### src/rtl/serial_mod_detector.sv
// serial_mod_detector: bit-serial running remainder modulo DIVISOR.
// A number is streamed one bit per qualified cycle, MSB-first or LSB-first
// (chosen on its first bit). dout flags "value so far is a multiple of
// DIVISOR" for every bit of the number currently in progress.
//
// Input handshake: din_valid qualifies din/start/lsb_first on each posedge.
// There is no ready; every qualified bit is consumed on the edge where it is
// presented, and nothing changes on cycles with din_valid=0.
module serial_mod_detector #(
    parameter int DIVISOR = 5,
    parameter int CNT_W   = 8,
    localparam int RW     = (DIVISOR > 2) ? $clog2(DIVISOR) : 1
) (
    input  logic             clk,
    input  logic             reset,
    input  logic             din_valid,
    input  logic             din,
    input  logic             start,
    input  logic             lsb_first,
    output logic             dout,
    output logic [RW-1:0]    rem,
    output logic [CNT_W-1:0] nbits,
    output logic             active
);

    // Divisor and constants at the widened (RW+1) arithmetic width.
    localparam logic [RW:0]       DIV_W    = (RW + 1)'(DIVISOR);
    localparam logic [RW-1:0]     POW_INIT = RW'(2 % DIVISOR);
    localparam logic [RW-1:0]     POW_RST  = RW'(1);
    localparam logic [CNT_W-1:0]  CNT_MAX  = {CNT_W{1'b1}};

    logic [RW-1:0]    rem_q,    rem_d;
    logic [RW-1:0]    pow_q,    pow_d;
    logic             mode_q,   mode_d;
    logic [CNT_W-1:0] nbits_q,  nbits_d;
    logic             active_q, active_d;
    logic             dout_q,   dout_d;

    logic [RW:0] msb_sum;
    logic [RW:0] lsb_sum;
    logic [RW:0] pow_dbl;
    logic        first_bit;

    // Any operand here is below 2*DIVISOR, so one conditional subtract
    // brings it back into range.
    function automatic logic [RW-1:0] reduce(input logic [RW:0] x);
        logic [RW:0] t;
        t = (x >= DIV_W) ? (x - DIV_W) : x;
        return t[RW-1:0];
    endfunction

    // Next-state computation for remainder, weight, mode, count and flags.
    always_comb begin
        rem_d     = rem_q;
        pow_d     = pow_q;
        mode_d    = mode_q;
        nbits_d   = nbits_q;
        active_d  = active_q;
        // 2*rem + din is just the remainder with din appended.
        msb_sum   = {rem_q, din};
        lsb_sum   = {1'b0, rem_q} + (din ? {1'b0, pow_q} : '0);
        pow_dbl   = {pow_q, 1'b0};
        first_bit = start || !active_q;

        if (din_valid) begin
            if (first_bit) begin
                mode_d   = lsb_first;
                rem_d    = RW'(din);
                pow_d    = POW_INIT;
                nbits_d  = CNT_W'(1);
                active_d = 1'b1;
            end else begin
                if (mode_q) begin
                    rem_d = reduce(lsb_sum);
                    pow_d = reduce(pow_dbl);
                end else begin
                    rem_d = reduce(msb_sum);
                end
                nbits_d = (nbits_q == CNT_MAX) ? nbits_q : (nbits_q + CNT_W'(1));
            end
        end

        dout_d = active_d && (rem_d == '0);
    end

    // State registers with synchronous reset taking priority over any bit.
    always_ff @(posedge clk) begin
        if (reset) begin
            rem_q    <= '0;
            pow_q    <= POW_RST;
            mode_q   <= 1'b0;
            nbits_q  <= '0;
            active_q <= 1'b0;
            dout_q   <= 1'b0;
        end else begin
            rem_q    <= rem_d;
            pow_q    <= pow_d;
            mode_q   <= mode_d;
            nbits_q  <= nbits_d;
            active_q <= active_d;
            dout_q   <= dout_d;
        end
    end

    assign dout   = dout_q;
    assign rem    = rem_q;
    assign nbits  = nbits_q;
    assign active = active_q;

endmodule

### config.mk
export PLATFORM = ihp-sg13g2
export DESIGN_NAME = serial_mod_detector
export DESIGN_NICKNAME = d
export VERILOG_FILES = /design/src/rtl/serial_mod_detector.sv
export SDC_FILE = /design/constraint.sdc
export NUM_CORES = 1
export LEC_CHECK = 0
export ABC_AREA = 1
export BUFFER_PORTS_ARGS = -buffer_cell sg13g2_buf_2
export CAP_MARGIN = 40
export CORE_MARGIN = 20
export CORE_UTILIZATION = 40
export DETAILED_ROUTE_END_ITERATION = 16
export GPL_TIMING_DRIVEN = 1
export SLEW_MARGIN = 10
export SYNTH_ARGS = -nofsm -noshare
export SYNTH_HDL_FRONTEND = slang
export SYNTH_SLANG_ARGS = --single-unit
### constraint.sdc
create_clock -name clk -period 1.8 [get_ports clk]
set_input_delay 0.09 -clock clk [delete_from_list [all_inputs] [get_ports clk]]
set_output_delay 0.09 -clock clk [all_outputs]
set_load 0.005 [all_outputs]
; ---- Word level (Yosys, flattened, before mapping)
; Cells that the tools add are included.
[totals]
out_inout_bits = 13
ram_bits = 0
word_cells = 37
reg_bits = 17
latchBits = 0
mem_bits_ro = 0
inputBits = 6
mem_count = 0
[op_classes]
n_lt_le_gt_ge = 3
n_addsub = 5
n_mul = 0
reduce_logical = 8
n_eq_ne = 2
muxes = 13
bitwise = 0
shifts = 0
n_div = 0
[op_table]
columns = operator, n
row1 = two-way mux 3 bit, 9
row2 = two-way mux 8 bit, 2
row3 = greater-or-equal comparator 4 x 3 -> 1 bit (second input constant), 3
row4 = subtractor 3 bit (second input constant), 3
row5 = adder 8 x 1 -> 8 bit (second input constant), 1
row6 = equality test 8 bit (second input constant), 1
row7 = AND reduction 2 bit, 3
row8 = adder 3 x 3 -> 4 bit, 1
row9 = zero test 3 bit, 1
row10 = two-way mux 1 bit, 2
row11 = inequality test 2 bit (second input constant), 1
row12 = nonzero test 2 bit, 1
row13 = logical AND 1 bit, 1
row14 = zero test 1 bit, 1
row15 = logical OR 1 bit, 1

; ---- Longest topological paths before layout
; Gate-level depths: netlist of run 1.
[depth]
ltp_word = 9
ltp_mapped = 15
depth_no_buf = 14

; ---- Worst setup path after synthesis of run 1
; Ideal clock, no wire load.
[synth_path]
kind = register to register
start = register nbits_q[0] (netlist: nbits[0])
end = register nbits_q[4] (netlist: nbits[4])
path_buffers = 0
stages_incl_launch_ff = 13
arrival_time_ps = 966
period_less_slack_ps = 1086
setup_time_ps = 120
setup_slack_ps = 714
t_required_ps = 1680
path_cell_list = dfrbpq_1 nand2_2 inv_1 nand4_1 nor2_1 nand4_1 nand2_2 nor2_2 nand2_1 nor2b_1 nand2_2 nand2_1 nor2_1
[synth_between]
elab_chain_cells = 3
word_cells_on_any_way = 6
cone_classes = add/sub (1) / eq/ne (2) / mux (2) / reduce/logical (1)
[synth_lines]
columns = element, line
row1 = "start, declared", 35  ; logic [CNT_W-1:0] nbits_q, nbits_d;
row2 = "start signal, assigned", 99  ; nbits_q <= nbits_d;
row3 = adder 8 x 1 -> 8 bit or equality test 8 bit (tied branches), 79  ; nbits_d = (nbits_q == CNT_MAX) ? nbits_q : (nbits_q + CNT_W'(1));
row4 = two-way mux 8 bit or inequality test 2 bit (tied branches), --
row5 = two-way mux 8 bit or AND reduction 2 bit (tied branches), --
; Parallel ways exist; a longest one is shown, timed or not. The select of a mux whose other input is x is not followed.
; A chain may end at the register's enable or synchronous reset.

; ---- Worst setup path after layout of run 1
[layout_path]
start = register rem_q[0] (netlist: rem[0])
end = register dout_q (netlist: dout)
[layout_between]
elab_chain_cells = 8
word_cells_on_any_way = 12
cone_classes = add/sub (3) / order compare (2) / mux (5) / reduce/logical (2)
[layout_lines]
columns = element, line
row1 = "start, declared", 32  ; logic [RW-1:0] rem_q, rem_d;
row2 = "start signal, assigned", 96  ; rem_q <= rem_d;
row3 = adder 3 x 3 -> 4 bit, 61  ; lsb_sum = {1'b0, rem_q} + (din ? {1'b0, pow_q} : '0);
row4 = greater-or-equal comparator 4 x 3 -> 1 bit or subtractor 3 bit (tied branches), 48  ; t = (x >= DIV_W) ? (x - DIV_W) : x;
row5 = two-way mux 3 bit, 48
row6 = two-way mux 3 bit, 73  ; if (mode_q) begin
row7 = two-way mux 3 bit, 66  ; if (first_bit) begin
row8 = two-way mux 3 bit (*), 65  ; if (din_valid) begin
row9 = zero test 3 bit (*), 83  ; dout_d = active_d && (rem_d == '0);
row10 = logical AND 1 bit (*), 83
row11 = "end signal, assigned", 101  ; dout_q <= dout_d;
row12 = "end, declared", 37  ; logic dout_q, dout_d;
; Mark *: on every way between the ends. The rest lies on a longest branch, timed or not.

==> results of run 1 <==
-- cells by family after synthesis --
group	Yosys count	synth area share, %
simple gates	81	35.9
compound gates	28	12.9
buf+inv	25	7.72
flops	17	41.7
xor+xnor	2	1.45
other cells	1	0.363
-- worst min path at each step --
stage / start / to / slack (ns) / cells after the start
finish: reset / rem[1] / 0.08 / 2
global route: reset / rem[1] / 0.08 / 2
CTS: reset / rem[1] / 0.08 / 2
detailed placement: reset / rem[1] / 0.28 / 2
global placement: reset / rem[1] / 0.28 / 2
floorplan: reset / pow_q[1] / 0.14 / 1
-- metrics by stage --
stage	instances	area, sq um	worst slack, ns
5_1_grt	197	2360	0.398
6_report	197	2360	0.549
2_1_floorplan	170	2110	0.714
3_5_place_dp	189	2270	0.495
3_3_place_gp	189	2270	0.532
4_1_cts	197	2360	0.551
-- per-layer routing --
layer   part of all wire, %  wire length (um)  vias to the layer above
Metal3                   48              1720                        6
Metal5                    0                 0                        -
Metal1                    -                 -                      579
Metal2                   52              1850                      447
Metal4                 0.56                20                        0
-- report_power, final --
part | switching, W | internal [W]
Sequential | 0.0000117 | 0.000526
Clock | 0.0000950 | 0.000107
Combinational | 0.0000498 | 0.0000311
-- cell type report --
cell class / instances / area [sq um] / share of cell area [%]
Timing Repair Buffer: 20 / 178 / 7.54
Clock inverter: 3 / 16.3 / 0.693
Clock buffer: 5 / 72.6 / 3.08
Sequential cell: 17 / 833 / 35.3
Multi-Input combinational cell: 111 / 1000 / 42.6
Inverter: 24 / 131 / 5.54
Tie cell: 17 / 123 / 5.23
-- cells in the final DEF, fill, tap and decap left out, types with 2 or more instances in the layout --
cell       n
nand4_1    2
nand2_2   13
nor3_2     2
o21ai_1    5
buf_4      5
nand2b_2   2
buf_2     18
dfrbpq_1  17
inv_1     27
a21oi_1   21
nor2_1    17
a22oi_1    2
nand3_1   11
buf_1      2
nand2_1   25
nor3_1     5
tiehi     17
-- flip-flops by register name, indices dropped and copies added (netlist names) --
name / count
active: 1
dout: 1
mode_q: 1
nbits: 8
pow_q: 3
rem: 3
==> key figures, run 1 <==
Outcome
  • Result of the run: finished, final reports clean

STA
  • Slew margin rel.: between 90 and 100%
  • Final hold viol count: 0
  • Final setup skew: around 0.0066 ns
  • RSZ-0062 raised after global routing: false
  • Period utilization: a little over two thirds
  • Number of max-slew violations in the final report: 0
  • Setup TNS: 0 ns
  • Max-fanout violation count: 0
  • Final setup violation count: 0
  • Min cycle time layout: about 1.3 ns
  • Minimum hold slack: between 0.08 and 0.09 ns
  • Measured slew at the worst slew-check pin: 0.191 ns
  • Max frequency: roughly 800 MHz

Floorplan
  • Area of the placeable core: 4500 sq um
  • Well tap count: 0
  • Starting utilization of the core area: between 40 and 50%
  • Die Height: approximately 110 um
  • Die width: ~110 um
  • Standard-cell row count: 17
  • Die area: ~12000 sq um
  • I/O pin count: 19

Synth
  • Mean area per synthesized cell: 13.0 sq um
  • Primary FF master, synth: dfrbpq_1
  • Library cell occupying the most area in the post-synthesis netlist: dfrbpq_1
  • Sequential area share after synthesis: about two fifths
  • Seq cells post-synth: 17
  • Netlist Area Pre-Place: roughly 2000 sq um
  • Ranking of synthesized cells by area: dfrbpq_1 (42%), a21oi_1 (9.5%), nand2_1 (9.1%)
  • Synth warn: 1
  • Post-synthesis instance total: 154
  • Proportion of netlist area held by the largest area contributor: between 40% and 50%
  • Commonest cells in the synthesized netlist: nand2_1 (25), inv_1 (24), a21oi_1 (21)
  • Cell variety after synth: 21
  • Most common cell in the synthesized netlist: nand2_1

Critical path
  • End point of the critical path: dout
  • Largest fanout on the critical path: 6
  • Critical Path Start: rem[0]
  • Crit start category: flop
  • Most common cell on crit path: nand2_2
  • Data required time at the worst endpoint: 1.87 ns
  • Crit path kind: flop to flop
  • Arrival @ worst endpoint: 1.32 ns
  • Number of buffer and inverter instances along the worst setup path: 0
  • Critical R2R Launch: rem[0]
  • Delay-heaviest family, CP: simple AND/OR/NAND/NOR gates
  • Cells along the critical path: nand3_1 > o21ai_1 > nand2_1 > nand2_2 > nand2_2 > nand2_2 > nand2_2 > nand2b_1 > nand2b_2 > nand2_1 > nand2_1 > nor3_2
  • Cell with the largest stage delay on the worst path: dfrbpq_1
  • Depth of the worst register-to-register path: 12
  • Worst Setup End Kind: flop
  • Max incr delay on CP: about 0.26 ns
  • Critical R2R Capture: dout
  • Critical path depth in cells: 12
  • Setup slack on the worst flop-to-flop path: roughly 0.55 ns

Pwr
  • Maximum vdd ir drop: around 2.1 mV
  • Power per unit of standard cell area: between 300 and 400 nW/um^2
  • Final total power: 0.000821 W
  • P_leak: 143 nW

Detailed routing
  • First-pass DRT Iterations: 4
  • DRC: 0
  • Post-route antenna net violation count: 0
  • WL/cell: around 18 um
  • Post-detailed-routing wire length: about 3600 um
  • Avg Vias per Cell: about 5.2
  • Detailed Route Iter0 Violations: 63
  • DR vias: 1032

Finish
  • Final-stage net count: 202
  • Diodes inserted: 0
  • Fill cell count: about 270
  • Area growth from synthesis to layout: 18.0%
  • Utilization after layout: between 50% and 60%
  • Share of final-layout standard cells stronger than drive strength 1: a little over a fifth

Clock tree
  • Clock sink total: 17
  • Worst-case clock buffer depth: 2
  • CTS tree: done
  • Clock Latency Late Sink: 0.19 ns
  • Number of buffers inserted by post-CTS setup repair: 0
  • Total clock buffers created by CTS: 5
  • Post-CTS clock slew at the launch and capture registers of the worst setup and hold paths: 0.04 ns
  • Resized Gates After CTS: 0
  • H-tree levels: 2
  • Number of hold buffers added after cts: 0
  • Clock root buffer master: buf_4

Place
  • Half-perimeter wire length of the detailed placement result: a little under 3000 um
  • Final weighted congestion in routability-driven placement: between 0.4 and 0.5
  • PortBufs: 18

Global routing
  • GRT Util Overall: approximately 4.3%
  • Sum of overflow across all layers after global routing: 0
  • Number of global-route vias before repair: around 1100
  • Metal2 capacity usage during global routing: about 10%
  • First-pass GRT wire length: ~5900 um
  • Antenna violations before repair: 0
  • Global routing Metal3 resource utilization: around 7.7%
  • Metal4 track utilization from global routing: 0%
  • Maximum number of pins on one net before global-route repair: 9
  • Most utilized layer in the global route result: Metal2

Flow run
  • Max-cap check violation count: 0

Min path
  • Class of the tightest hold or removal check: input pin to flop
Power figures use the tool's default switching activity.
==> inputs of run 2 (changes only) <==
clock period = 1.1 ns   (was 1.8 ns; I/O delays follow)
==> run 2 against run 1 <==
  * Non-clock buffer count increased by 28
  * First-iteration DRC count fell by 35%
  * Sequential power grew 63%
  * The flow now finishes with violations (setup timing)
  * Sequential share of layout area shrank 3.3 points
==> key figures, run 2 (synthesized netlist as in run 1, its figures left out) <==
Outcome
  • Result of the run: finished with violations (was finished, final reports clean)
  • Violated checks: setup timing

Clock tree
  • H-tree levels: 2 (unchanged)
  • Post-CTS clock slew at the launch and capture registers of the worst setup and hold paths: 0.04 ns (about the same)
  • CTS tree: done (unchanged)
  • Total clock buffers created by CTS: 5 (unchanged)
  • Worst-case clock buffer depth: 2 (unchanged)
  • Clock Latency Late Sink: 0.18 ns (was 0.19 ns)
  • Clock root buffer master: buf_4 (unchanged)
  • Clock sink total: 17 (unchanged)

Finish
  • Area growth from synthesis to layout: 31.7% (was 18.0%)
  • Share of final-layout standard cells stronger than drive strength 1: 28.0% (was 20.8%)
  • Commonest non-fill, non-tap cells in the layout: buf_1 (27), inv_1 (25), nand2_1 (22) (was inv_1 (27), nand2_1 (25), a21oi_1 (21))
  • Final-stage net count: 230 (was 202)
  • Final instance area: 2630 sq um (was 2360 sq um)
  • Utilization after layout: 58.4% (was 52.3%)
  • Commonest non-fill, non-tap cell in the layout: buf_1 (was inv_1)
  • Non-filler cells, final: 225 (was 197)
  • Max FFs per register: 8 (unchanged)
  • Fill cell count: 282 (was 268)
  • Diodes inserted: 0 (unchanged)

Detailed routing
  • Metal2 Routed Length: 2000 um (was 1850 um)
  • DR vias: 1123 (was 1032)
  • Total Metal4 wirelength after detailed routing: 68 um (was 20 um)
  • Total length of routed Metal3 wires: 1740 um (was 1720 um)
  • DRC: 0 (unchanged)
  • Avg Vias per Cell: 4.99 (was 5.24)
  • Detailed Route Iter0 Violations: 41 (was 63)
  • WL/cell: 17.0 um (was 18.2 um)
  • Top Layer Used: Metal4 (unchanged)
  • Post-detailed-routing wire length: 3820 um (was 3590 um)
  • Post-route antenna net violation count: 0 (unchanged)
  • First-pass DRT Iterations: 4 (unchanged)

Critical path
  • Delay-heaviest family, CP: simple AND/OR/NAND/NOR gates (unchanged)
  • Setup slack on the worst flop-to-flop path: -0.05 ns (was 0.55 ns)
  • Critical Path Start: rem[1] (was rem[0])
  • Most common cell on crit path: nand2_2 (unchanged)
  • Crit path kind: flop to flop (unchanged)
  • Data required time at the worst endpoint: 1.15 ns (was 1.87 ns)
  • Critical R2R Capture: dout (unchanged)
  • Depth of the worst register-to-register path: 12 (unchanged)
  • Critical path depth in cells: 12 (unchanged)
  • Arrival @ worst endpoint: 1.21 ns (was 1.32 ns)
  • Cell with the largest stage delay on the worst path: dfrbpq_2 (was dfrbpq_1)
  • Largest fanout on the critical path: 4 (was 6)
  • Max incr delay on CP: 0.20 ns (was 0.26 ns)
  • Number of buffer and inverter instances along the worst setup path: 0 (unchanged)
  • Critical R2R Launch: rem[1] (was rem[0])
  • End point of the critical path: dout (unchanged)
  • Crit start category: flop (unchanged)
  • Worst Setup End Kind: flop (unchanged)
  • Cells along the critical path: nand3_1 > nand2_1 > nand2_2 > nand2_2 > nand2_2 > nand2_2 > nand2_2 > nand2_2 > nand3_1 > nand2_1 > nand2_2 > nor3_2 (was nand3_1 > o21ai_1 > nand2_1 > nand2_2 > nand2_2 > nand2_2 > nand2_2 > nand2b_1 > nand2b_2 > nand2_1 > nand2_1 > nor3_2)

STA
  • Post-route worst setup slack: -0.0521 ns (was 0.549 ns)
  • Final hold viol count: 0 (unchanged)
  • Final setup violation count: 3 (was 0)
  • Min cycle time layout: 1.15 ns (was 1.25 ns)
  • Number of max-slew violations in the final report: 0 (unchanged)
  • RSZ-0062 raised after global routing: true (was false)
  • Max frequency: 868 MHz (was 800 MHz)
  • Measured slew at the worst slew-check pin: 0.188 ns (was 0.191 ns)
  • Final setup skew: 0.00588 ns (was 0.00655 ns)
  • Slew margin rel.: 92.5% (was 92.4%)
  • Max-fanout violation count: 0 (unchanged)
  • Period utilization: 105% (was 69.5%)
  • Minimum hold slack: 0.0677 ns (was 0.0814 ns)

Floorplan
  • Die Height: 111 um (unchanged)
  • Starting utilization of the core area: 44.4% (unchanged)
  • I/O pin count: 19 (unchanged)
  • Die width: 111 um (unchanged)
  • Standard-cell row count: 17 (unchanged)
  • Area of the placeable core: 4500 sq um (unchanged)
  • Die area: 12200 sq um (unchanged)
  • Well tap count: 0 (unchanged)

Place
  • Number of placed cells counting well taps: 216 (was 189)
  • PortBufs: 18 (unchanged)
  • Area of placed instances: 2470 sq um (was 2270 sq um)
  • Half-perimeter wire length of the detailed placement result: 3120 um (was 2980 um)
  • Final weighted congestion in routability-driven placement: 0.484 (unchanged)

Pwr
  • Power per unit of standard cell area: 518 nW/um^2 (was 348 nW/um^2)
  • Final total power: 0.00136 W (was 0.000821 W)
  • P_leak: 124 nW (was 143 nW)
  • Maximum vdd ir drop: 3.64 mV (was 2.11 mV)

Global routing
  • Antenna violations before repair: 0 (unchanged)
  • First-pass GRT wire length: 6600 um (was 5870 um)
  • GRT Util Overall: 4.80% (was 4.35%)
  • Number of global-route vias before repair: 1186 (was 1050)
  • Sum of overflow across all layers after global routing: 0 (unchanged)
  • Maximum number of pins on one net before global-route repair: 9 (unchanged)

Min path
  • Class of the tightest hold or removal check: input pin to flop (unchanged)
  • Cell count of the worst hold path: 2 (unchanged)

Flow run
  • Max-cap check violation count: 0 (unchanged)
==> run 2: where the power goes <==
group	internal, W	total [W]	switching [W]
clock network	0.000175	0.000321	0.000146
logic	0.0000671	0.000165	0.0000975
registers	0.000864	0.000876	0.0000122
==> run 2: layer usage <==
| metal | track usage, % | vias to the layer above |
|---|---|---|
| Metal1 | - | 632 |
| Metal2 | 11.8 | 482 |
| Metal4 | 0 | 0 |
| Metal3 | 7.88 | 9 |
| Metal5 | 0 | - |
==> run 2: per-stage QoR <==
stage                 TNS, ns  worst slack [ns]
global placement    -0.000271         -0.000271
finish                -0.0956           -0.0521
floorplan                   0            0.0138
CTS                   -0.0621           -0.0312
detailed placement     -0.148           -0.0639
global route           -0.968            -0.176
==> run 2: worst min-delay path by stage <==
stage	startpoint	to	slack, ns
CTS	reset	rem[2]	0.07
global placement	reset	rem[2]	0.25
global route	reset	rem[2]	0.07
floorplan	reset	pow_q[1]	0.11
finish	reset	rem[2]	0.07
detailed placement	reset	rem[2]	0.26
==> run 2: layout make-up <==
cell class	count	area (sq um)	share of cell area, %
tie cells	17	123	4.69
inverters	24	134	5.10
repair buffers	48	386	14.7
clock buffers	5	72.6	2.76
flip-flops and latches	17	842	32.0
multi-input cells	111	1060	40.1
clock inverters	3	16.3	0.621
==> run 2: what timing repair did <==
item | 4_1_cts | 5_1_grt
hold buffers | 0 | 0
pin swaps | 12 | 7
endpoints found under the setup margin | 4 | 12
gates resized for setup | 18 | 3
setup buffers | 1 | 0
==> inputs of run 3 (changes only) <==
clock period = 1.15 ns   (was 1.1 ns; I/O delays follow)
==> run 3 against run 2 <==
  * The flow still finishes with violations (setup timing)
  * Global-route usage decreased by 0.31 points
  * Worst hold slack got worse by 0.00097 ns
  * Via count decreased by 0.18%
  * First-iteration DRC count increased to 2.6 times the previous value
  * Core utilization decreased by 0.081 points
  * Die area unchanged
  * Combinational power decreased by 4%
  * Wire length increased by 0.63%
==> key figures, run 3 (synthesized netlist as in run 1, its figures left out) <==
Critical path
  • Most common cell on crit path: nand2_2 (unchanged)
  • Max incr delay on CP: 0.20 ns (about the same)
  • Depth of the worst register-to-register path: 11 (was 12)
  • Largest fanout on the critical path: 4 (unchanged)
  • Worst Setup End Kind: flop (unchanged)
  • Critical Path Start: pow_q[1] (was rem[1])
  • Cells along the critical path: nand3_1 > inv_1 > a21oi_2 > nand2_1 > nand2_2 > nand2b_2 > nand2_1 > nand2_2 > nand2_2 > nand3_1 > nor3_2 (was nand3_1 > nand2_1 > nand2_2 > nand2_2 > nand2_2 > nand2_2 > nand2_2 > nand2_2 > nand3_1 > nand2_1 > nand2_2 > nor3_2)
  • Setup slack on the worst flop-to-flop path: -0.02 ns (was -0.05 ns)
  • Crit start category: flop (unchanged)
  • Cell with the largest stage delay on the worst path: dfrbpq_2 (unchanged)
  • Arrival @ worst endpoint: 1.23 ns (was 1.21 ns)
  • Crit path kind: flop to flop (unchanged)
  • Critical R2R Capture: dout (unchanged)
  • Data required time at the worst endpoint: 1.21 ns (was 1.15 ns)
  • Critical R2R Launch: pow_q[1] (was rem[1])

Clock tree
  • Clock sink total: 17 (unchanged)
  • Total clock buffers created by CTS: 5 (unchanged)
  • H-tree levels: 2 (unchanged)
  • Clock root buffer master: buf_4 (unchanged)
  • Worst-case clock buffer depth: 2 (unchanged)
  • CTS tree: done (unchanged)
  • Clock Latency Late Sink: 0.19 ns (was 0.18 ns)
  • Post-CTS clock slew at the launch and capture registers of the worst setup and hold paths: 0.04 ns (about the same)

STA
  • RSZ-0062 raised after global routing: true (unchanged)
  • Max frequency: 858 MHz (was 868 MHz)
  • Min cycle time layout: 1.17 ns (was 1.15 ns)
  • Setup TNS: -0.0159 ns (was -0.0956 ns)
  • Measured slew at the worst slew-check pin: 0.185 ns (was 0.188 ns)
  • Post-route worst setup slack: -0.0159 ns (was -0.0521 ns)
  • Period utilization: 101% (was 105%)
  • Max-fanout violation count: 0 (unchanged)
  • Minimum hold slack: 0.0667 ns (was 0.0677 ns)
  • Number of max-slew violations in the final report: 0 (unchanged)
  • Final setup violation count: 1 (was 3)
  • Final hold viol count: 0 (unchanged)
  • Final setup skew: 0.00230 ns (was 0.00588 ns)
  • Slew margin rel.: 92.6% (was 92.5%)

Flow run
  • Max-cap check violation count: 0 (unchanged)

Detailed routing
  • DR vias: 1121 (was 1123)
  • Post-route antenna net violation count: 0 (unchanged)
  • WL/cell: 17.8 um (was 17.0 um)
  • Avg Vias per Cell: 5.19 (was 4.99)
  • Detailed Route Iter0 Violations: 105 (was 41)
  • DRC: 0 (unchanged)
  • Post-detailed-routing wire length: 3840 um (was 3820 um)
  • First-pass DRT Iterations: 4 (unchanged)

Finish
  • Utilization after layout: 58.3% (was 58.4%)
  • Commonest non-fill, non-tap cells in the layout: inv_1 (24), nand2_2 (20), buf_2 (19), buf_1 (19), nand2_1 (18) (was buf_1 (27), inv_1 (25), nand2_1 (22))
  • Commonest non-fill, non-tap cell in the layout: inv_1 (was buf_1)
  • Fill cell count: 268 (was 282)
  • Max FFs per register: 8 (unchanged)
  • Share of final-layout standard cells stronger than drive strength 1: 34.3% (was 28.0%)
  • Area growth from synthesis to layout: 31.5% (was 31.7%)
  • Diodes inserted: 0 (unchanged)
  • Final-stage net count: 221 (was 230)

Min path
  • Class of the tightest hold or removal check: input pin to flop (unchanged)
  • Start point of the worst hold path: reset (unchanged)
  • Cell count of the worst hold path: 2 (unchanged)
  • Endpoint, Worst Hold: rem[1] (was rem[2])

Floorplan
  • Die area: 12200 sq um (unchanged)
  • I/O pin count: 19 (unchanged)
  • Standard-cell row count: 17 (unchanged)
  • Area of the placeable core: 4500 sq um (unchanged)
  • Well tap count: 0 (unchanged)
  • Die width: 111 um (unchanged)
  • Starting utilization of the core area: 44.4% (unchanged)
  • Die Height: 111 um (unchanged)

Pwr
  • Part of the power in the clock network: 23.5% (was 23.6%)
  • Power per unit of standard cell area: 497 nW/um^2 (was 518 nW/um^2)
  • Sequential Power Share: 64.4% (was 64.3%)
  • Comb pwr share: 12.1% (about the same)
  • Final total power: 0.00131 W (was 0.00136 W)
  • NetSw: 0.000247 W (was 0.000256 W)
  • Switching Fraction: 18.9% (was 18.8%)
  • P_leak: 126 nW (was 124 nW)
  • Maximum vdd ir drop: 4.54 mV (was 3.64 mV)
  • Int Pwr: 0.00106 W (was 0.00111 W)

Global routing
  • Number of global-route vias before repair: 1097 (was 1186)
  • GRT Util Overall: 4.49% (was 4.80%)
  • Maximum number of pins on one net before global-route repair: 9 (unchanged)
  • First-pass GRT wire length: 6110 um (was 6600 um)
  • Antenna violations before repair: 0 (unchanged)
  • Sum of overflow across all layers after global routing: 0 (unchanged)

Outcome
  • Violated checks: setup timing (unchanged)
  • Result of the run: finished with violations (unchanged)

Place
  • Final weighted congestion in routability-driven placement: 0.483 (was 0.484)
  • PortBufs: 18 (unchanged)
  • Half-perimeter wire length of the detailed placement result: 3030 um (was 3120 um)
==> run 3: final cells by class <==
type | count | area (sq um) | area share (%)
multi-input combinational | 111 | 1100 | 41.9
sequential | 17 | 846 | 32.2
timing repair buffer | 39 | 334 | 12.7
inverter | 24 | 136 | 5.18
tie | 17 | 123 | 4.70
clock buffer | 5 | 72.6 | 2.76
clock inverter | 3 | 16.3 | 0.622
==> run 3: worst max-delay path: cells and delay by family, from the launching register on <==
| family | cells | cell delay, ns |
|---|---|---|
| AOI/OAI and AO/OA | 1 | 0.05 |
| buffers and inverters | 1 | 0.08 |
| DFF | 1 | 0.20 |
| and+or+nand+nor | 9 | 0.70 |
==> run 3: power groups by stage <==
stage	clock network (W)	registers, W	logic (W)
final	0.000307	0.000841	0.000158
after global routing	0.000340	0.000842	0.000177
after CTS	0.000316	0.000838	0.000143
after detailed placement	0	0.000845	0.000141
after global placement	0	0.000844	0.000138
after floorplan	0	0.000846	0.0000917
==> run 3: how the worst max path moves through the flow <==
stage                    end  slack, ns  depth (start not counted)
floorplan           nbits[4]       0.06                         12
global placement        dout      0.001                         12
detailed placement      dout      -0.01                         12
CTS                     dout     0.0008                         12
global route            dout      -0.12                         11
finish                  dout      -0.02                         11
==> run 3: timing repair <==
item / CTS / global route
setup buffers: 0 / 3
resized for setup: 7 / 26
hold buffers: 0 / 0
hold endpoints to repair: 0 / 0
pin swaps: 1 / 14
setup endpoints to repair: 1 / 9
==> run 3: per-layer routing <==
metal / global-route usage (%) / up-vias / routed length [um]
Metal4: 0 / 0 / 113
Metal5: 0 / - / 0
Metal1: - / 616 / -
Metal2: 10.9 / 475 / 1970
Metal3: 7.50 / 30 / 1760
==> run 3: through the flow <==
step	area (sq um)	setup slack [ns]	instances
after floorplan	2110	0.0638	170
after global placement	2390	0.00102	205
after detailed placement	2390	-0.0125	205
after CTS	2500	0.000767	213
after global routing	2630	-0.125	216
final	2630	-0.0159	216
